This design was run with modified .lib files in place of the original ASAP7 PDK's. Gate delays, capacitances and power were changed (see the excerpt below), so these are not the results of the original ASAP7. The PDK's .lef, .gds and wire RC files are unchanged.

==> config.mk <==
export PLATFORM = asap7
export DESIGN_NAME = serial_alu_ctrl
export DESIGN_NICKNAME = d
export VERILOG_FILES = /design/src/rtl/serial_alu_ctrl.sv
export SDC_FILE = /design/constraint.sdc
export NUM_CORES = 1
export LEC_CHECK = 0
export ABC_AREA = 1
export BUFFER_PORTS_ARGS = -buffer_cell BUFx2_ASAP7_75t_R
export CORE_MARGIN = 1.2
export CORE_UTILIZATION = 40
export CORNER = TC
export DETAILED_ROUTE_END_ITERATION = 8
export GPL_TIMING_DRIVEN = 0
export SYNTH_ARGS = -nofsm -noshare
export SYNTH_HDL_FRONTEND = slang
export SYNTH_SLANG_ARGS = --single-unit
export TC_NLDM_LIB_FILES = /design/modified/asap7sc7p5t_AO_RVT_TT_nldm_211120.lib /design/modified/asap7sc7p5t_INVBUF_RVT_TT_nldm_220122.lib /design/modified/asap7sc7p5t_OA_RVT_TT_nldm_211120.lib /design/modified/asap7sc7p5t_SIMPLE_RVT_TT_nldm_211120.lib /design/modified/asap7sc7p5t_SEQ_RVT_TT_nldm_220123.lib
==> constraint.sdc <==
# times in ps, capacitances in fF
create_clock -name clk -period 429 [get_ports clk]
set_input_delay 21.45 -clock clk [delete_from_list [all_inputs] [get_ports clk]]
set_output_delay 21.45 -clock clk [all_outputs]
set_load 2 [all_outputs]
==> src/rtl/serial_alu_ctrl.sv <==
// ============================================================================
// Module   : serial_alu_ctrl
// Brief    : Bit-serial AND/OR/XOR/ADD sequencer with looped-back carry.
// Revision : 1.0 - initial release
// ============================================================================
`default_nettype none

module serial_alu_ctrl #(
   parameter int WIDTH = 8,
   parameter int CNT_W = 4
) (
   input  logic             clk,
   input  logic             rst_n,
   input  logic             start,
   input  logic [WIDTH-1:0] inA,
   input  logic [WIDTH-1:0] inB,
   input  logic             cin,
   input  logic             s1,
   input  logic             s0,
   output logic             busy,
   output logic             done,
   output logic [WIDTH-1:0] out,
   output logic             cout
);

   localparam logic [1:0] c_IDLE = 2'd0;
   localparam logic [1:0] c_RUN  = 2'd1;
   localparam logic [1:0] c_DONE = 2'd2;

   localparam logic [CNT_W-1:0] c_LAST = CNT_W'(WIDTH - 1);
   localparam logic [CNT_W-1:0] c_ONE  = CNT_W'(1);

   logic [1:0]       r_state;
   logic [WIDTH-1:0] r_a;
   logic [WIDTH-1:0] r_b;
   logic [WIDTH-1:0] r_res;
   logic [1:0]       r_op;
   logic             r_carry;
   logic [CNT_W-1:0] r_cnt;
   logic [WIDTH-1:0] r_out;
   logic             r_cout;

   logic             w_bit;
   logic             w_carry;

   // One-bit select slice evaluated on the operand LSBs.
   always_comb begin
      w_bit   = 1'b0;
      w_carry = 1'b0;
      case (r_op)
         2'b00: w_bit = r_a[0] & r_b[0];
         2'b01: w_bit = r_a[0] | r_b[0];
         2'b10: w_bit = r_a[0] ^ r_b[0];
         default: begin
            w_bit   = r_a[0] ^ r_b[0] ^ r_carry;
            w_carry = (r_a[0] & r_b[0]) | (r_carry & (r_a[0] ^ r_b[0]));
         end
      endcase
   end

   always_ff @(posedge clk or negedge rst_n) begin
      if (!rst_n) begin
         r_state <= c_IDLE;
         r_a     <= '0;
         r_b     <= '0;
         r_res   <= '0;
         r_op    <= 2'b00;
         r_carry <= 1'b0;
         r_cnt   <= '0;
         r_out   <= '0;
         r_cout  <= 1'b0;
      end else begin
         case (r_state)
            c_IDLE: begin
               if (start) begin
                  r_a     <= inA;
                  r_b     <= inB;
                  r_op    <= {s1, s0};
                  r_carry <= s1 & s0 & cin;
                  r_cnt   <= '0;
                  r_res   <= '0;
                  r_state <= c_RUN;
               end
            end
            c_RUN: begin
               // Result bits enter at the MSB so bit i settles at position i.
               r_res   <= {w_bit, r_res[WIDTH-1:1]};
               r_a     <= r_a >> 1;
               r_b     <= r_b >> 1;
               r_carry <= w_carry;
               r_cnt   <= r_cnt + c_ONE;
               if (r_cnt == c_LAST) begin
                  r_out   <= {w_bit, r_res[WIDTH-1:1]};
                  r_cout  <= w_carry;
                  r_state <= c_DONE;
               end
            end
            c_DONE:  r_state <= c_IDLE;
            default: r_state <= c_IDLE;
         endcase
      end
   end

   assign busy = (r_state != c_IDLE);
   assign done = (r_state == c_DONE);
   assign out  = r_out;
   assign cout = r_cout;

endmodule

`default_nettype wire

==> asap7_excerpts/config.mk <==
# From asap7/config.mk (excerpt)
# The design's config.mk overrides what is set with ?=.
export DONT_USE_CELLS          = *x1p*_ASAP7* *xp*_ASAP7*
export DONT_USE_CELLS          += SDF* ICG*
export PLACE_DENSITY ?= 0.60
export MIN_ROUTING_LAYER       ?= M2
export MIN_CLK_ROUTING_LAYER   ?= M4
export MAX_ROUTING_LAYER       ?= M7
==> asap7_excerpts/tech.lef <==
# From asap7/lef/asap7_tech_1x_201209.lef (excerpt)
LAYER M1
  TYPE ROUTING ;
  DIRECTION VERTICAL ;
  PITCH 0.036 ;
  WIDTH 0.018 ;
END M1
LAYER M2
  TYPE ROUTING ;
  DIRECTION HORIZONTAL ;
  WIDTH 0.018 ;
  PITCH 0.045 0.036 ;
END M2
LAYER M3
  TYPE ROUTING ;
  DIRECTION VERTICAL ;
  PITCH 0.036 ;
  WIDTH 0.018 ;
END M3
LAYER M4
  TYPE ROUTING ;
  DIRECTION HORIZONTAL ;
  PITCH 0.048 ;
  WIDTH 0.024 ;
END M4
LAYER M5
  TYPE ROUTING ;
  DIRECTION VERTICAL ;
  PITCH 0.048 ;
  WIDTH 0.024 ;
END M5
LAYER M6
  TYPE ROUTING ;
  DIRECTION HORIZONTAL ;
  PITCH 0.064 ;
  WIDTH 0.032 ;
END M6
LAYER M7
  TYPE ROUTING ;
  DIRECTION VERTICAL ;
  PITCH 0.064 ;
  WIDTH 0.032 ;
  TYPE ROUTING ;
  DIRECTION VERTICAL ;
END M7
# From asap7/lef/asap7sc7p5t_28_R_1x_220121a.lef (excerpt)
SITE asap7sc7p5t
  CLASS CORE ;
  SIZE 0.054 BY 0.270 ;
END asap7sc7p5t
==> asap7_excerpts/setRC.tcl <==
# From asap7/setRC.tcl (excerpt)
# Resistance in kohm and capacitance in fF, per um of wire. Final timing uses extracted values instead.
set_layer_rc -layer M2 -resistance 4.62311E-02 -capacitance 1.84542E-01
set_layer_rc -layer M3 -resistance 3.63251E-02 -capacitance 1.53955E-01
set_layer_rc -layer M4 -resistance 2.03083E-02 -capacitance 1.89434E-01
set_layer_rc -layer M5 -resistance 1.93005E-02 -capacitance 1.71593E-01
set_layer_rc -layer M6 -resistance 1.18619E-02 -capacitance 1.76146E-01
set_layer_rc -layer M7 -resistance 1.25311E-02 -capacitance 1.47030E-01
set_wire_rc -signal -resistance 3.23151E-02 -capacitance 1.73323E-01
set_wire_rc -clock -resistance 5.13971E-02 -capacitance 1.44549E-01
==> asap7_excerpts/modified/cells.lib <==
/* modified .lib: these are not the original PDK's values */
/* Excerpt of the modified library that the flow read. It holds, for a selection of cell families,
   the type with the most instances after synthesis of run 1. It also covers part of the worst setup
   path after synthesis of run 1. Some of that path's arcs have their delay table, with only the
   index points near the path's slews and loads. Where several tables fit an arc's edges, the
   slowest sets its delay; tables that set no delay on this path are left out. Further tables are
   examples, with their first few index points only. All files have the units and conditions of the
   first. Everything else is left out. */
/* /design/modified/asap7sc7p5t_AO_RVT_TT_nldm_211120.lib (modified) */
library (asap7sc7p5t_AO_RVT_TT_nldm_211120) {
  delay_model : table_lookup;
  capacitive_load_unit (1,ff);
  leakage_power_unit : "1pW";
  time_unit : "1ps";
  voltage_unit : "1V";
  nom_voltage : 0.7;
  lu_table_template (delay_template_7x7_x1) {
    variable_1 : input_net_transition;
    variable_2 : total_output_net_capacitance;
  }
  power_lut_template (power_template_7x7_x1) {
    variable_1 : input_transition_time;
    variable_2 : total_output_net_capacitance;
  }
  cell (AO21x1_ASAP7_75t_R) {
    area : 0.08748;
    leakage_power () {
      value : 111.626;
    }
    pin (Y) {
      direction : output;
      function : "(A1 * A2) + (B)";
      internal_power () {
        related_pin : "B";
        when : "(!A1 * !A2)";
        rise_power (power_template_7x7_x1) {
          index_1 ("5, 10");
          index_2 ("0.72, 1.44, 2.88");
          values ( \
            "0.125329, 0.130356, 0.134472", \
            "0.120171, 0.124914, 0.129181" \
          );
        }
      }
    }
    pin (A1) {
      direction : input;
      capacitance : 0.45038;
    }
    pin (A2) {
      direction : input;
      capacitance : 0.461716;
    }
    pin (B) {
      direction : input;
      capacitance : 0.462297;
    }
  }
  cell (AOI21x1_ASAP7_75t_R) {
    area : 0.11664;
    pin (Y) {
      direction : output;
      function : "(!A1 * !B) + (!A2 * !B)";
      timing () {
        related_pin : "B";
        timing_sense : negative_unate;
        timing_type : combinational;
        when : "(A1 * !A2)";
        cell_fall (delay_template_7x7_x1) {
          index_1 ("5, 10, 20");
          index_2 ("1.44, 2.88");
          values ( \
            "7.2263, 10.312", \
            "8.67918, 11.8485", \
            "11.322, 14.7185" \
          );
        }
      }
    }
    pin (A1) {
      direction : input;
      capacitance : 0.901141;
    }
    pin (A2) {
      direction : input;
      capacitance : 0.780264;
    }
    pin (B) {
      direction : input;
      capacitance : 0.91884;
    }
  }
}
/* /design/modified/asap7sc7p5t_INVBUF_RVT_TT_nldm_220122.lib (modified) */
library (asap7sc7p5t_INVBUF_RVT_TT_nldm_211120) {
  lu_table_template (delay_template_7x7_x1) {
    variable_1 : input_net_transition;
    variable_2 : total_output_net_capacitance;
  }
  cell (BUFx2_ASAP7_75t_R) {
    area : 0.0729;
    leakage_power () {
      value : 120.055;
    }
    pin (Y) {
      direction : output;
      function : "A";
      timing () {
        related_pin : "A";
        timing_sense : positive_unate;
        timing_type : combinational;
        cell_rise (delay_template_7x7_x1) {
          index_1 ("5, 10, 20");
          index_2 ("1.44, 2.88");
          values ( \
            "18.1674, 21.7244", \
            "20.0745, 23.5567", \
            "23.5402, 27.0459" \
          );
        }
      }
    }
    pin (A) {
      direction : input;
      capacitance : 0.55565;
    }
  }
  cell (INVx1_ASAP7_75t_R) {
    area : 0.04374;
    leakage_power () {
      value : 56.2747;
    }
    pin (Y) {
      direction : output;
      function : "!A";
      timing () {
        related_pin : "A";
        timing_sense : negative_unate;
        timing_type : combinational;
        cell_rise (delay_template_7x7_x1) {
          index_1 ("10, 20, 40, 80");
          index_2 ("0.72, 1.44, 2.88, 5.76");
          values ( \
            "12.4401, 16.6107, 24.7574, 41.0953", \
            "16.5783, 21.8341, 30.2654, 46.4142", \
            "22.4366, 29.599, 40.3776, 57.1455", \
            "30.1498, 40.2163, 55.3992, 77.677" \
          );
        }
      }
    }
    pin (A) {
      direction : input;
      capacitance : 0.440149;
    }
  }
}
/* /design/modified/asap7sc7p5t_OA_RVT_TT_nldm_211120.lib (modified) */
library (asap7sc7p5t_OA_RVT_TT_nldm_211120) {
  lu_table_template (delay_template_7x7_x1) {
    variable_1 : input_net_transition;
    variable_2 : total_output_net_capacitance;
  }
  cell (OAI21x1_ASAP7_75t_R) {
    area : 0.11664;
    leakage_power () {
      value : 152.693;
    }
    pin (Y) {
      direction : output;
      function : "(!A1 * !A2) + (!B)";
      timing () {
        related_pin : "A2";
        timing_sense : negative_unate;
        timing_type : combinational;
        cell_rise (delay_template_7x7_x1) {
          index_1 ("5, 10, 20, 40");
          index_2 ("0.72, 1.44, 2.88");
          values ( \
            "12.192, 15.5386, 22.18", \
            "13.7953, 17.1512, 23.8162", \
            "16.7068, 20.3063, 26.9702", \
            "20.9697, 25.266, 32.9318" \
          );
        }
      }
    }
    pin (A1) {
      direction : input;
      capacitance : 1.05678;
    }
    pin (A2) {
      direction : input;
      capacitance : 0.904872;
    }
    pin (B) {
      direction : input;
      capacitance : 1.18816;
    }
  }
}
/* /design/modified/asap7sc7p5t_SIMPLE_RVT_TT_nldm_211120.lib (modified) */
library (asap7sc7p5t_SIMPLE_RVT_TT_nldm_211120) {
  lu_table_template (delay_template_7x7_x1) {
    variable_1 : input_net_transition;
    variable_2 : total_output_net_capacitance;
  }
  power_lut_template (power_template_7x7_x1) {
    variable_1 : input_transition_time;
    variable_2 : total_output_net_capacitance;
  }
  cell (AND2x2_ASAP7_75t_R) {
    area : 0.08748;
    leakage_power () {
      value : 140.799;
    }
    pin (Y) {
      direction : output;
      function : "(A * B)";
      timing () {
        related_pin : "A";
        timing_sense : positive_unate;
        timing_type : combinational;
        cell_rise (delay_template_7x7_x1) {
          index_1 ("20, 40, 80");
          index_2 ("1.44, 2.88, 5.76");
          values ( \
            "30.8238, 35.6133, 43.9848", \
            "35.9214, 40.791, 49.2882", \
            "43.2451, 48.3232, 56.888" \
          );
        }
      }
    }
    pin (A) {
      direction : input;
      capacitance : 0.45916;
    }
    pin (B) {
      direction : input;
      capacitance : 0.500006;
    }
  }
  cell (FAx1_ASAP7_75t_R) {
    area : 0.20412;
    leakage_power () {
      value : 339.502;
    }
    pin (CON) {
      direction : output;
      function : "(!A * !B) + (!A * !CI) + (!B * !CI)";
    }
    pin (SN) {
      direction : output;
      function : "(A * B * !CI) + (A * !B * CI) + (!A * B * CI) + (!A * !B * !CI)";
      timing () {
        related_pin : "B";
        timing_sense : non_unate;
        timing_type : combinational;
        cell_fall (delay_template_7x7_x1) {
          index_1 ("40, 80");
          index_2 ("0.72, 1.44, 2.88");
          values ( \
            "68.2026, 88.003, 126.842", \
            "83.8449, 105.818, 146.349" \
          );
        }
      }
    }
    pin (A) {
      direction : input;
      capacitance : 1.55292;
    }
    pin (B) {
      direction : input;
      capacitance : 1.6972;
    }
    pin (CI) {
      direction : input;
      capacitance : 1.27029;
    }
  }
  cell (NAND2x1_ASAP7_75t_R) {
    area : 0.08748;
    leakage_power () {
      value : 82.112;
    }
    pin (Y) {
      direction : output;
      function : "(!A) + (!B)";
      timing () {
        related_pin : "A";
        timing_sense : negative_unate;
        timing_type : combinational;
        cell_rise (delay_template_7x7_x1) {
          index_1 ("5, 10, 20");
          index_2 ("0.72, 1.44, 2.88");
          values ( \
            "9.44316, 12.1406, 17.4017", \
            "11.0042, 13.7901, 19.0337", \
            "14.3331, 17.0666, 22.3752" \
          );
        }
      }
    }
    pin (A) {
      direction : input;
      capacitance : 0.901067;
    }
    pin (B) {
      direction : input;
      capacitance : 0.901201;
    }
  }
  cell (NOR2x1_ASAP7_75t_R) {
    area : 0.08748;
    leakage_power () {
      value : 71.3946;
    }
    pin (Y) {
      direction : output;
      function : "(!A * !B)";
      timing () {
        related_pin : "A";
        timing_sense : negative_unate;
        timing_type : combinational;
        cell_rise (delay_template_7x7_x1) {
          index_1 ("5, 10, 20");
          index_2 ("0.72, 1.44");
          values ( \
            "8.83134, 11.501", \
            "10.2621, 12.9529", \
            "12.5337, 15.5278" \
          );
        }
      }
      internal_power () {
        related_pin : "B";
        rise_power (power_template_7x7_x1) {
          index_1 ("5, 10, 20");
          index_2 ("0.72, 1.44");
          values ( \
            "0.28282, 0.288363", \
            "0.273854, 0.282383", \
            "0.267697, 0.272242" \
          );
        }
      }
    }
    pin (A) {
      direction : input;
      capacitance : 0.931265;
    }
    pin (B) {
      direction : input;
      capacitance : 0.945977;
    }
  }
  cell (OR3x1_ASAP7_75t_R) {
    area : 0.08748;
    leakage_power () {
      value : 76.0656;
    }
    pin (Y) {
      direction : output;
      function : "(A) + (B) + (C)";
      timing () {
        related_pin : "A";
        timing_sense : positive_unate;
        timing_type : combinational;
        cell_rise (delay_template_7x7_x1) {
          index_1 ("5, 10");
          index_2 ("0.72, 1.44, 2.88");
          values ( \
            "12.3734, 15.2195, 20.6281", \
            "13.9318, 16.7725, 22.1896" \
          );
        }
      }
    }
    pin (A) {
      direction : input;
      capacitance : 0.573764;
    }
    pin (B) {
      direction : input;
      capacitance : 0.53647;
    }
    pin (C) {
      direction : input;
      capacitance : 0.536748;
    }
  }
  cell (TIEHIx1_ASAP7_75t_R) {
    area : 0.04374;
    leakage_power () {
      value : 1.06097;
    }
    pin (H) {
      direction : output;
      function : "1";
    }
  }
}
/* /design/modified/asap7sc7p5t_SEQ_RVT_TT_nldm_220123.lib (modified) */
library (asap7sc7p5t_SEQ_RVT_TT_nldm_220123) {
  lu_table_template (delay_template_7x7) {
    variable_1 : input_net_transition;
    variable_2 : total_output_net_capacitance;
  }
  power_lut_template (passive_power_template_7x1) {
    variable_1 : input_transition_time;
  }
  cell (DFFASRHQNx1_ASAP7_75t_R) {
    area : 0.37908;
    leakage_power () {
      value : 461.688;
    }
    pin (QN) {
      direction : output;
      function : "IQN";
      timing () {
        related_pin : "CLK";
        timing_sense : non_unate;
        timing_type : rising_edge;
        cell_fall (delay_template_7x7) {
          index_1 ("5, 10");
          index_2 ("2.88, 5.76");
          values ( \
            "97.4633, 116.936", \
            "99.9708, 119.443" \
          );
        }
      }
    }
    pin (CLK) {
      direction : input;
      capacitance : 0.36569;
      internal_power () {
        when : "(!D * !RESETN * !SETN * !QN)";
        rise_power (passive_power_template_7x1) {
          index_1 ("5, 10, 20");
          values ( \
            "0.37916, 0.375033, 0.368104" \
          );
        }
      }
    }
    pin (D) {
      direction : input;
      capacitance : 0.443726;
    }
    pin (RESETN) {
      direction : input;
      capacitance : 0.584434;
    }
    pin (SETN) {
      direction : input;
      capacitance : 0.852766;
    }
    ff (IQN,IQNN) {
      clear : "!SETN";
      clocked_on : "CLK";
      next_state : "!D";
      preset : "!RESETN";
    }
  }
}
Results with the modified .lib:
# After elaboration in Yosys (flattened, before gate mapping)

Index checks and enable logic that the tools add are counted.

Flip-flop bits (word level): 42
Bits of input ports: 22
Output and inout port bits: 11
Logic and storage cells: 49

Add/subtract/negate cells: 1
Eq/ne operators: 7
Mux-type cells: 15
Bitwise gates (word level): 8
Reduce and logical (&&, ||, !) cells: 9

Operators with widths:

| kind                                                | count |
|---|---|
| case mux 8 bit (2 select lines)                     | 3 |
| two-way mux 8 bit                                   | 3 |
| case mux 4 bit (2 select lines)                     | 1 |
| AND reduction 2 bit                                 | 4 |
| adder 4 x 1 -> 4 bit, second input constant         | 1 |
| bitwise AND 1 bit                                   | 4 |
| equality test 2 x 1 -> 1 bit, second input constant | 2 |
| equality test 2 bit, second input constant          | 2 |
| equality test 4 x 3 -> 1 bit, second input constant | 1 |
| zero test 2 bit                                     | 2 |
| two-way mux 2 bit                                   | 2 |
| two-way mux 4 bit                                   | 1 |
| inequality test 2 bit, second input constant        | 2 |
| case mux 2 bit (2 select lines)                     | 1 |
| nonzero test 2 bit                                  | 2 |
| case mux 1 bit (3 select lines)                     | 1 |
| OR reduction 3 bit                                  | 1 |
| two-way mux 1 bit                                   | 2 |
| OR 1 bit                                            | 2 |
| case mux 1 bit (2 select lines)                     | 1 |
| bitwise XOR 1 bit                                   | 2 |

# Longest topological paths before layout

Gate-level depths: netlist of run 1.

Depth after elaboration: 5
Mapped depth: 6
Depth with buffers taken out: 6

# Least setup slack after synthesis of run 1

OpenSTA, ideal clock, no wires.

Path type: reg2reg
Start point: reg r_b[0]
End point: reg r_res[7]
Setup time: 36.9 ps
Data arrival time: 278.3 ps
Required time: 392.1 ps
Slack: 113.8 ps
Stages on the path, launching flop included: 7
Buffers on the path: 0
Period minus slack after synthesis: 315.2 ps
Cell sequence: DFFASRHQNx1 INVx1 FAx1 INVx1 AND2x2 AOI21x1 OAI21x1

Word-level cells in the longest chain between the ends: 4
Elaborated cells between the ends (all ways): 6
Classes of those cells: mux: 2; bitwise: 4

Ends and longest elaborated chain:

| element                             | line   | RTL |
|---|---|---|
| start: declaration                  | 35     | `logic [WIDTH-1:0] r_b;` |
| start signal: assignment            | 77     | `r_b <= inB;` |
| start signal: assignment            | 89     | `r_b <= r_b >> 1;` |
| bitwise XOR 1 bit                   | 53, 55 |  |
| bitwise XOR 1 bit                   | 55     | `w_bit = r_a[0] ^ r_b[0] ^ r_carry;` |
| case mux 1 bit (3 select lines) (*) | 50     | `case (r_op)` |
| case mux 8 bit (2 select lines) (*) | 73     | `case (r_state)` |
| end signal: assignment              | 87     | `r_res <= {w_bit, r_res[WIDTH-1:1]};` |
| end: declaration                    | 36     | `logic [WIDTH-1:0] r_res;` |

Every way passes the cells marked *; elsewhere a longest branch is shown, timed or not.
A chain may end at the register's enable or synchronous reset.

# Worst setup path after layout of run 1

Same ends and word-level chain as after synthesis.

# Cells and area after synthesis of run 1, for the excerpt's cell types

Cells by type:

| cell type                     | count | area of all instances (µm²) |
|---|---|---|
| DFFASRHQNx1                   | 41    | 15.542 |
| NOR2x1                        | 33    | 2.887 |
| AO21x1                        | 31    | 2.712 |
| INVx1                         | 29    | 1.268 |
| NAND2x1                       | 25    | 2.187 |
| OAI21x1                       | 11    | 1.283 |
| AOI21x1                       | 8     | 0.933 |
| BUFx2                         | 5     | 0.364 |
| FAx1                          | 1     | 0.204 |
| AND2x2                        | 1     | 0.087 |
| OR3x1                         | 1     | 0.087 |
| TIEHIx1                       | 1     | 0.044 |
| types not in the excerpt (13) | 28    | 3.762 |
| all cells                     | 215   | 31.362 |

# Cell delays on the worst setup path before layout of run 1

OpenSTA, ideal clock, no wires.

Path type: reg2reg
Clock arrival at the launching flip-flop: 0.0 ps

Arcs:

| cell type   | arc     | edge in and out | input transition (ps) | fanout | load (fF) | arc delay (ps) | output arrival (ps) |
|---|---|---|---|---|---|---|---|
| DFFASRHQNx1 | CLK->QN | rise->fall      | 0.0                   | 4      | 3.18      | 97.0           | 97.0 |
| INVx1       | A->Y    | fall->rise      | 58.1                  | 2      | 2.48      | 43.6           | 140.6 |
| FAx1        | B->SN   | rise->fall      | 51.1                  | 1      | 0.44      | 64.6           | 205.2 |
| INVx1       | A->Y    | fall->rise      | 39.0                  | 1      | 0.46      | 19.6           | 224.8 |
| AND2x2      | A->Y    | rise->rise      | 21.5                  | 1      | 0.92      | 29.5           | 254.2 |
| AOI21x1     | B->Y    | rise->fall      | 13.3                  | 2      | 1.68      | 10.1           | 264.3 |
| OAI21x1     | A2->Y   | fall->rise      | 15.1                  | 1      | 0.44      | 13.9           | 278.3 |

Data arrival time: 278.3 ps
Required time: 392.1 ps
Slack: 113.8 ps

Results with the modified .lib:
==> impl_metrics.py, run 1 <==
metrics = {
    "grt": {
        "grt_max_degree": 42,
        "gr-total-overflow": 0,
        "grt_first_pass_wirelength_microns": 906,
        "grt_util_all_layers_pct": 5.59,
        "grt_pass1_vias": 2031,
    },
    "placed_design": {
        "port-buffer-count": 32,
        "hpwl_microns": 397,
        "finalWeightedCongestion": 0.527,
    },
    "routing": {
        "viasPerCell": 5.53,
        "avgRoutedWirePerCell_microns": 1.41,
        "dr_total_vias": 2188,
        "antenna_left": 0,
        "drc": 0,
        "dr.pass1.iters": 3,
        "m2Wirelength_microns": 227,
        "wl_microns": 559,
        "drt_iter0_drc": 40,
        "wl_m4_microns": 29,
        "wl_m3_microns": 275,
    },
    "timing": {
        "hold_viol_final": 0,
        "slew_headroom_pct": 50.0,
        "worst_slew_pin_slew_ps": 160,
        "finalMaxSlewViolations": 0,
        "fin_skew_ps": 4.90,
        "max_clock_freq_ghz": 3.02,
        "rsz0062_at_grt": "no",
        "hold_slack_ps": 3.47,
        "tns_ps": 0,
        "period_share_pct": 77.1,
        "period_needed_ps": 331,
        "finalSetupViolCount": 0,
    },
    "clock_network": {
        "cts_root_buf": "BUFx2",
        "cts.path.max_buffers": 2,
        "clk_pin_slew_worst_paths_ps": 35,
        "cts_tree": "done",
        "cts_buffers": 5,
        "htree_levels": 2,
        "cts.sinks": 41,
        "clkLatencyLatePin_ps": 55,
    },
    "worst_setup_path": {
        "cpPeakStageDelay_ps": 115,
        "worstReg2RegStart": "r_b[0]",
        "reg2reg_depth": 6,
        "path_common_cell": "INVx1",
        "worstPathMaxFanout": 4,
        "r2r_slack_ps": 98,
        "r2r-end": "r_res[7]",
        "crit_path_cell_trace": "INVx1 > FAx1 > INVx1 > AND2x2 > AOI21x1 > OAI21x1",
        "critical_path_class": "reg2reg",
        "critPathBufInv": 2,
        "critPathTopFamily": "flip-flops",
        "cp-start-kind": "flip-flop",
        "cp.required_ps": 460,
        "crit_slowest_cell": "DFFASRHQNx1",
        "crit_arrival_ps": 362,
        "endpoint_kind": "flip-flop",
    },
    "cells_and_area": {
        "drive_gt1_share_pct": 29.5,
        "syn_to_final_growth_pct": 29.6,
        "nFillCells": 428,
        "diodes": 0,
        "nets": 354,
    },
    "run_status": {
        "status": "finished clean",
    },
    "logic_synthesis": {
        "avgSynthCellArea_sq_um": 0.146,
        "syn_area_sq_um": 31.4,
        "ys_ff_latch": 41,
        "synth.distinct_cells": 25,
        "syn_inst": 215,
        "synth.yosys.warnings": 1,
        "yosysSeqAreaShare_pct": 49.6,
    },
    "floorplanning": {
        "die_h_microns": 11.3,
        "design.core.area_sq_um": 76.0,
        "fp.dieW_microns": 11.3,
        "start_util_pct": 41.2,
        "dieArea_sq_um": 127,
        "io_pins": 33,
        "num_rows": 32,
    },
    "worst_hold_path": {
        "hold_class": "in2async",
    },
    "flow_run": {
        "maxCapViolCount": 0,
    },
    "power_and_ir_drop": {
        "ir_drop_uv": 3700,
        "p_per_area_nw_per_um2": 14800,
        "p_leak_uw": 0.0289,
    },
}
[synth_stat cells, drive strengths merged]
library cell | number | share of area (%)
AND2 | 1 | 0.28
AND3 | 1 | 0.28
AO21 | 31 | 8.6
AO22 | 2 | 0.84
AO32 | 5 | 1.9
AOI21 | 8 | 3.0
AOI22 | 3 | 1.4
BUF | 15 | 5.8
DFFASRHQN | 41 | 50
FA | 1 | 0.65
INV | 32 | 4.8
NAND2 | 25 | 7.0
NAND3 | 1 | 0.93
NOR2 | 34 | 9.7
OA21 | 1 | 0.33
OAI21 | 11 | 4.1
OAI22 | 1 | 0.46
OR3 | 1 | 0.28
TIEHI | 1 | 0.14
[worst min-delay path, cell delays in order]
cell	delay, ps
BUFx2	14
BUFx2	17
BUFx2	70
[registers in the layout (all words and copies together), names as in the netlist]
signal	flops
r_cnt	4
r_b	8
out	8
cout	1
r_carry	1
r_res	7
r_state	2
r_op	2
r_a	8
[cell families (layout without fill, tap and decap cells)]
group           after synthesis  after routing  share of synthesized area, %
flops                        41             41                          49.6
fa+ha+maj                     1              1                         0.651
simple gates                 63             63                          18.4
compound gates               62             62                          20.6
other cells                   1             41                         0.139
buf+inv                      47            124                          10.6
[through the flow]
stage,cell area [sq um],total power [uW],worst slack [ps],util [%],cells
after floorplan,33.1,513,114,-,255
after global placement,37.3,552,97.7,49.1,351
after detailed placement,37.3,555,96.5,49.1,351
after CTS,39.9,606,99.0,52.5,386
after global routing,40.6,628,84.2,53.5,396
final,40.6,603,98.3,53.5,396
[worst max-delay path by stage]
stage / start / end / slack, ps / cells after the start
global route: r_b[0] / r_res[7] / 84 / 6
global placement: r_b[0] / r_res[7] / 98 / 6
floorplan: r_b[0] / r_res[7] / 114 / 6
CTS: r_b[0] / r_res[7] / 99 / 6
detailed placement: r_b[0] / r_res[7] / 96 / 6
finish: r_b[0] / r_res[7] / 98 / 6
[placed cells by master (no fill, tap or decap), types with 2 or more instances in the layout]
master | synthesis | routed
BUFx3 | 4 | 4
AO22x1 | 2 | 2
INVx4 | 2 | 2
BUFx6f | 4 | 4
INVx1 | 29 | 30
BUFx2 | 5 | 79
TIEHIx1 | 1 | 41
AO32x1 | 5 | 5
AOI21x1 | 8 | 8
BUFx12f | 2 | 2
AOI22x1 | 3 | 3
NOR2x1 | 33 | 33
NAND2x1 | 25 | 25
AO21x1 | 31 | 31
BUFx4f | 0 | 2
DFFASRHQNx1 | 41 | 41
OAI21x1 | 11 | 11
[power by group]
part           internal, uW  switching, uW
sequential              240           33.0
combinational           142            138
clock                  19.4           31.1
total                   402            202
[cell type report]
type,instances,area [sq um],share of cell area [%]
flip-flops and latches,41,15.5,38.2
tie cells,41,1.79,4.41
well taps,64,1.87,4.59
multi-input cells,126,12.4,30.6
inverters,32,1.52,3.73
plain buffers,15,1.82,4.48
repair buffers,69,5.03,12.4
clock inverters,1,0.0437,0.108
clock buffers,7,0.598,1.47
[metal layers]
| metal | vias up | global-route usage (%) | share of wire, % |
|---|---|---|---|
| M1 | 865 | - | - |
| M5 | 0 | 2.30 | 4.8 |
| M4 | 29 | 1.48 | 5.2 |
| M7 | - | 0 | 0 |
| M6 | 0 | 0 | 0 |
| M2 | 1224 | 12.4 | 41 |
| M3 | 70 | 11.2 | 49 |
[timing repair]
item                      4_1_cts  5_1_grt
hold buffers                   27       10
gates resized for setup         0        0
hold endpoints to repair       60       10
setup buffers                   0        0
Power figures use the tool's default switching activity.
==> run 2: changes to the inputs <==
Clock period 429 ps to 330 ps, I/O delays scaled along.
Results with the modified .lib:
==> run 2 against run 1 <==
  * The flow now finishes with violations (hold timing)
  * Critical path depth unchanged
  * Global-route usage up 0.26 points
  * Maximum frequency up 3.8%
  * Setup slack worse by 87 ps
  * Sequential share of layout area down 0.78 points
  * Die area unchanged
  * Sequential cell count unchanged
  * Clock skew down 0.11 ps
==> impl_metrics.py, run 2 (same netlist as run 1, synthesis figures left out) <==
metrics = {
    "timing": {
        "max_clock_freq_ghz": 3.14,
        "rsz0062_at_grt": "no",
        "finalMaxSlewViolations": 0,
        "slew_headroom_pct": 51.5,
        "period_share_pct": 96.5,
        "period_needed_ps": 318,
        "fin_skew_ps": 4.78,
        "tns_ps": 0,
        "worst_slew_pin_slew_ps": 155,
        "hold_viol_final": 3,
        "layout_setup_ws_ps": 11.5,
        "hold_slack_ps": -0.341,
        "finalSetupViolCount": 0,
    },
    "clock_network": {
        "htree_levels": 2,
        "clkLatencyLatePin_ps": 55,
        "clk_pin_slew_worst_paths_ps": 35,
        "cts_root_buf": "BUFx2",
        "cts.path.max_buffers": 2,
        "cts_resized": 0,
        "cts.sinks": 41,
        "cts_tree": "done",
        "cts_buffers": 5,
    },
    "worst_setup_path": {
        "startpoint": "r_a[0]",
        "cp-start-kind": "flip-flop",
        "worstPathMaxFanout": 4,
        "worstReg2RegStart": "r_a[0]",
        "cp.required_ps": 361,
        "crit_arrival_ps": 349,
        "endpoint_kind": "flip-flop",
        "critical_path_class": "reg2reg",
    },
    "routing": {
        "wl_microns": 566,
        "drt_iter0_drc": 50,
        "dr.pass1.iters": 3,
        "dr_total_vias": 2202,
        "avgRoutedWirePerCell_microns": 1.39,
        "antenna_left": 0,
        "drc": 0,
        "viasPerCell": 5.41,
    },
    "run_status": {
        "status": "finished with violations",
        "violations": "hold timing",
    },
    "floorplanning": {
        "dieArea_sq_um": 127,
        "start_util_pct": 41.2,
        "die_h_microns": 11.3,
        "design.core.area_sq_um": 76.0,
        "fp.dieW_microns": 11.3,
        "io_pins": 33,
        "num_rows": 32,
    },
    "power_and_ir_drop": {
        "p_leak_uw": 0.0298,
        "ir_drop_uv": 4850,
        "finalPower_uw": 796,
        "p_per_area_nw_per_um2": 19200,
    },
    "placed_design": {
        "post-place-ws_ps": -2.51,
        "port-buffer-count": 32,
        "hpwl_microns": 397,
        "finalWeightedCongestion": 0.527,
        "placed_area_sq_um": 37.3,
    },
    "worst_hold_path": {
        "hold_class": "in2async",
    },
    "cells_and_area": {
        "layout_common_cells": "87 x BUFx2, 41 x DFFASRHQNx1, 41 x TIEHIx1, 33 x NOR2x1, 31 x AO21x1",
        "diodes": 0,
        "nets": 365,
        "design_area_sq_um": 41.5,
        "postLayoutCoreUtil_pct": 54.6,
        "syn_to_final_growth_pct": 32.3,
        "layout.cells.most_common": "BUFx2",
        "drive_gt1_share_pct": 31.8,
    },
    "grt": {
        "grt_first_pass_wirelength_microns": 948,
        "grt_pass1_vias": 2140,
        "grt_util_all_layers_pct": 5.85,
        "grt_max_degree": 42,
        "gr-total-overflow": 0,
    },
    "flow_run": {
        "maxCapViolCount": 0,
    },
}
[run 2: cell types whose count changed in the layout (fill, tap and decap cells not counted), sizes merged]
cell,previous run,this run
BUF,91,102
[run 2: worst max-delay path, stage by stage, from the launching register on]
cell	delay [ps]
DFFASRHQNx1	110
INVx1	44
FAx1	65
INVx1	20
AND2x2	30
AOI21x1	11
OAI21x1	15
[run 2: where the power goes]
| group | internal (uW) | leakage (uW) | switching, uW |
|---|---|---|---|
| clock network | 25.3 | 0.000568 | 40.2 |
| logic | 194 | 0.0185 | 184 |
| registers | 312 | 0.0106 | 41.0 |
| total | 531 | 0.0298 | 265 |
[run 2: metal layers]
| layer | track usage [%] | wire (microns) | up-vias |
|---|---|---|---|
| M6 | 0 | 0 | 0 |
| M5 | 2.43 | 29 | 0 |
| M2 | 12.7 | 224 | 1212 |
| M3 | 11.9 | 282 | 72 |
| M7 | 0 | 0 | - |
| M1 | - | - | 887 |
| M4 | 1.48 | 29 | 31 |
[run 2: worst paths after layout]
path	end	slack, ps	cells past startpoint
min in group clk	r_carry	8	5
max in group asynchronous	r_state[0]	289	3
hold reg to reg	r_cnt[2]	72	1
setup / recovery	r_res[7]	12	6
hold / removal	r_op[1]	-0.3	3
setup reg to reg	r_res[7]	12	6
[run 2: layout make-up]
cell class / count / area (sq um)
sequential: 41 / 15.5
clock inverter: 1 / 0.0437
tap: 64 / 1.87
multi-input combinational: 126 / 12.4
timing repair buffer: 80 / 5.88
tie: 41 / 1.79
inverter: 32 / 1.52
clock buffer: 7 / 0.598
fill: 439 / 34.6
buffer: 15 / 1.82
[run 2: per-stage QoR]
step	cells	hold slack (ps)
final	407	-0.341
after global routing	407	1.16
after CTS	402	0.196
after detailed placement	351	33.5
after global placement	351	33.0
after floorplan	255	-14.2
[run 2: repair_timing]
action | CTS | global route
endpoints found under the setup margin | 1 | 2
setup buffers | 1 | 2
hold buffers | 42 | 3
hold endpoints to repair | 60 | 3
==> run 3: changes to the inputs <==
Settings changed: ABC_AREA 1 to unset, CORE_ASPECT_RATIO set to 1.5, SLEW_MARGIN set to 25.
Results with the modified .lib:
==> run 3 against run 2 <==
  * The flow now finishes without violations
  * Setup slack improved by 5.5 ps
  * Register-to-register slack improved by 6 ps
  * Power rose by 5.2%
  * Clock skew fell by 0.62 ps
  * Critical path depth fell by 1
  * Combinational power rose by 2%
  * Routed wire length fell by 2.8%
  * Count of clock-buffer cells in the layout fell by 1
  * Maximum frequency rose by 1.8%
  * Global-route usage barely moved
  * Non-clock buffer count fell by 19
  * Synthesized cell count fell by 7.0%
==> impl_metrics.py, run 3 <==
metrics = {
    "placed_design": {
        "finalWeightedCongestion": 0.510,
        "hpwl_microns": 392,
        "port-buffer-count": 32,
    },
    "logic_synthesis": {
        "synth_compound_area_share_pct": 23.6,
        "synth-async-reset-ratio_pct": 100,
        "ys_ff_latch": 41,
        "syn_inst": 200,
        "synth_comb_area_leader": "compound AO/OA/AOI/OAI gates",
        "synth.most_common_cell": "DFFASRHQNx1",
        "synthTopCellsByArea": "DFFASRHQNx1 51%, AOI21x1 8.1%, OA211x2 5.8%",
        "synth.distinct_cells": 28,
        "synth-xor-area-share_pct": 0,
        "avgSynthCellArea_sq_um": 0.151,
        "synth.yosys.warnings": 1,
        "yosys.area_share.simple_pct": 12.9,
        "synth_top_area_share_pct": 51.4,
        "yosysTopAreaCell": "DFFASRHQNx1",
        "syn_area_sq_um": 30.2,
        "synth_ff_type": "DFFASRHQNx1",
        "synthTopCellsByCount": "41 x DFFASRHQNx1, 33 x INVx1, 21 x AOI21x1",
        "synth_fa_ha_area_share_pct": 1.11,
        "yosysSeqAreaShare_pct": 51.4,
    },
    "power_and_ir_drop": {
        "switchingPower_uw": 256,
        "p_seq_share_pct": 47.0,
        "ir_drop_uv": 3750,
        "pwr-share-clk_pct": 7.2,
        "internal_power_uw": 582,
        "p_leak_uw": 0.0279,
        "p_per_area_nw_per_um2": 21300,
        "sw_frac_of_total_pct": 30.5,
        "finalPower_uw": 837,
        "p_comb_share_pct": 45.9,
    },
    "grt": {
        "gr-total-overflow": 0,
        "grt_util_all_layers_pct": 5.89,
        "globalRoutem2Util_pct": 11.4,
        "grt_pass1_vias": 2104,
        "busiest_layer": "M3",
        "grt_max_degree": 42,
        "use_m4_pct": 2.40,
        "grt_first_pass_wirelength_microns": 920,
        "grt_util_m3_pct": 12.8,
    },
    "clock_network": {
        "cts_buffers": 5,
        "cts_root_buf": "BUFx2",
        "cts_tree": "done",
        "cts.path.max_buffers": 2,
        "clk_pin_slew_worst_paths_ps": 32,
        "htree_levels": 2,
        "clkLatencyLatePin_ps": 55,
        "cts.sinks": 41,
    },
    "worst_setup_path": {
        "crit_path_cell_trace": "INVx1 > FAx1 > AO32x1 > OR3x1 > OAI21x1",
        "crit_slowest_cell": "DFFASRHQNx1",
        "cpPeakStageDelay_ps": 101,
        "cp-start-kind": "flip-flop",
        "endpoint_kind": "flip-flop",
        "critical_path_class": "reg2reg",
        "reg2reg_depth": 5,
        "worstPathMaxFanout": 3,
        "r2r_slack_ps": 17,
        "cp.required_ps": 358,
        "startpoint": "r_a[0]",
        "worstReg2RegStart": "r_a[0]",
        "crit_arrival_ps": 341,
        "r2r-end": "r_res[7]",
    },
    "routing": {
        "dr.pass1.iters": 3,
        "viasPerCell": 5.54,
        "wl_microns": 550,
        "drc": 0,
        "dr_total_vias": 2134,
        "avgRoutedWirePerCell_microns": 1.43,
        "drt_iter0_drc": 40,
        "antenna_left": 0,
    },
    "floorplanning": {
        "die_h_microns": 13.0,
        "fp.dieW_microns": 9.50,
        "design.core.area_sq_um": 72.0,
        "start_util_pct": 41.9,
        "io_pins": 33,
        "dieArea_sq_um": 124,
        "num_rows": 38,
    },
    "timing": {
        "slew_headroom_pct": 50.4,
        "fin_skew_ps": 4.17,
        "finalSetupViolCount": 0,
        "finalMaxSlewViolations": 0,
        "hold_slack_ps": 0.579,
        "max_clock_freq_ghz": 3.20,
        "period_share_pct": 94.8,
        "hold_viol_final": 0,
        "rsz0062_at_grt": "no",
        "worst_slew_pin_slew_ps": 159,
        "tns_ps": 0,
        "period_needed_ps": 313,
    },
    "cells_and_area": {
        "drive_gt1_share_pct": 36.9,
        "syn_to_final_growth_pct": 29.9,
        "postLayoutCoreUtil_pct": 54.5,
        "diodes": 0,
        "nets": 332,
        "nFillCells": 411,
        "layout_common_cells": "72 x BUFx2, 41 x DFFASRHQNx1, 41 x TIEHIx1, 34 x INVx1, 21 x AOI21x1",
        "layout.cells.most_common": "BUFx2",
    },
    "worst_hold_path": {
        "hold_class": "in2async",
    },
    "run_status": {
        "status": "finished clean",
    },
    "flow_run": {
        "maxCapViolCount": 0,
    },
}
-- run 3: changes by cell type in the layout (fill, tap and decap cells not counted), moves of 7 or more --
cell / delta
NOR2x1: -27
NAND2x1: -23
AO21x1: -21
OR3x1: +16
BUFx2: -15
OA211x2: +15
AOI21x1: +13
AND2x2: +8
OAI21x1: -7
-- run 3: routing by layer --
layer,vias up,wire length [microns]
M1,840,-
M2,1187,204
M3,92,286
M4,15,41
M5,0,17
M6,0,0
M7,-,0
-- run 3: how the worst max path moves through the flow --
stage	slack, ps	cells after the start	end
3_5_place_dp	-4	5	out[7]
4_1_cts	14	5	r_res[7]
6_report	17	5	r_res[7]
5_1_grt	1	5	out[7]
2_1_floorplan	13	5	out[7]
3_3_place_gp	-2	5	out[7]
-- run 3: critical path: cells and delay by family, from the launching register on --
| kind | cells | cell delay (ps) |
|---|---|---|
| buffers and inverters | 1 | 32 |
| AO/OA/AOI/OAI | 2 | 45 |
| AND/OR/NAND/NOR | 1 | 30 |
| adder cells (fa/ha/maj) | 1 | 77 |
| flip-flops | 1 | 101 |
-- run 3: power by group through the flow --
stage / combinational (uW) / sequential [uW] / clock [uW]
final: 384 / 393 / 59.9
after global routing: 406 / 398 / 67.2
after CTS: 387 / 394 / 62.4
after detailed placement: 371 / 404 / 0
after global placement: 369 / 403 / 0
after floorplan: 320 / 395 / 0
-- run 3: cell type report --
cell class              count  area, sq um  area share, %
tie cells                  41         1.79           4.57
inverters                  36         1.76           4.50
flip-flops and latches     41         15.5           39.6
well taps                  76         2.22           5.65
clock buffers               6        0.481           1.23
repair buffers             62         4.53           11.6
multi-input cells         108         11.4           29.0
plain buffers              14         1.49           3.79
clock inverters             1       0.0437          0.111
-- run 3: repair_timing --
item                                    CTS  global route
endpoints found under the setup margin    2             0
setup buffers                             1             0
hold endpoints to repair                 59             0
hold buffers                             29             0
resized for setup                         0             0
-- run 3: through the flow --
step,area (sq um),worst slack [ps],std cells
final,39.2,17.1,385
after global routing,39.2,1.30,385
after detailed placement,36.5,-4.45,348
after global placement,36.5,-2.17,348
after CTS,39.2,14.4,385
after floorplan,32.0,13.4,240
-- run 3: cell families (layout without fill, tap and decap cells) --
family / Yosys count / after routing
compound gates: 62 / 62
fa+ha+maj: 2 / 2
buf+inv: 50 / 119
flops: 41 / 41
other cells: 1 / 41
simple gates: 44 / 44
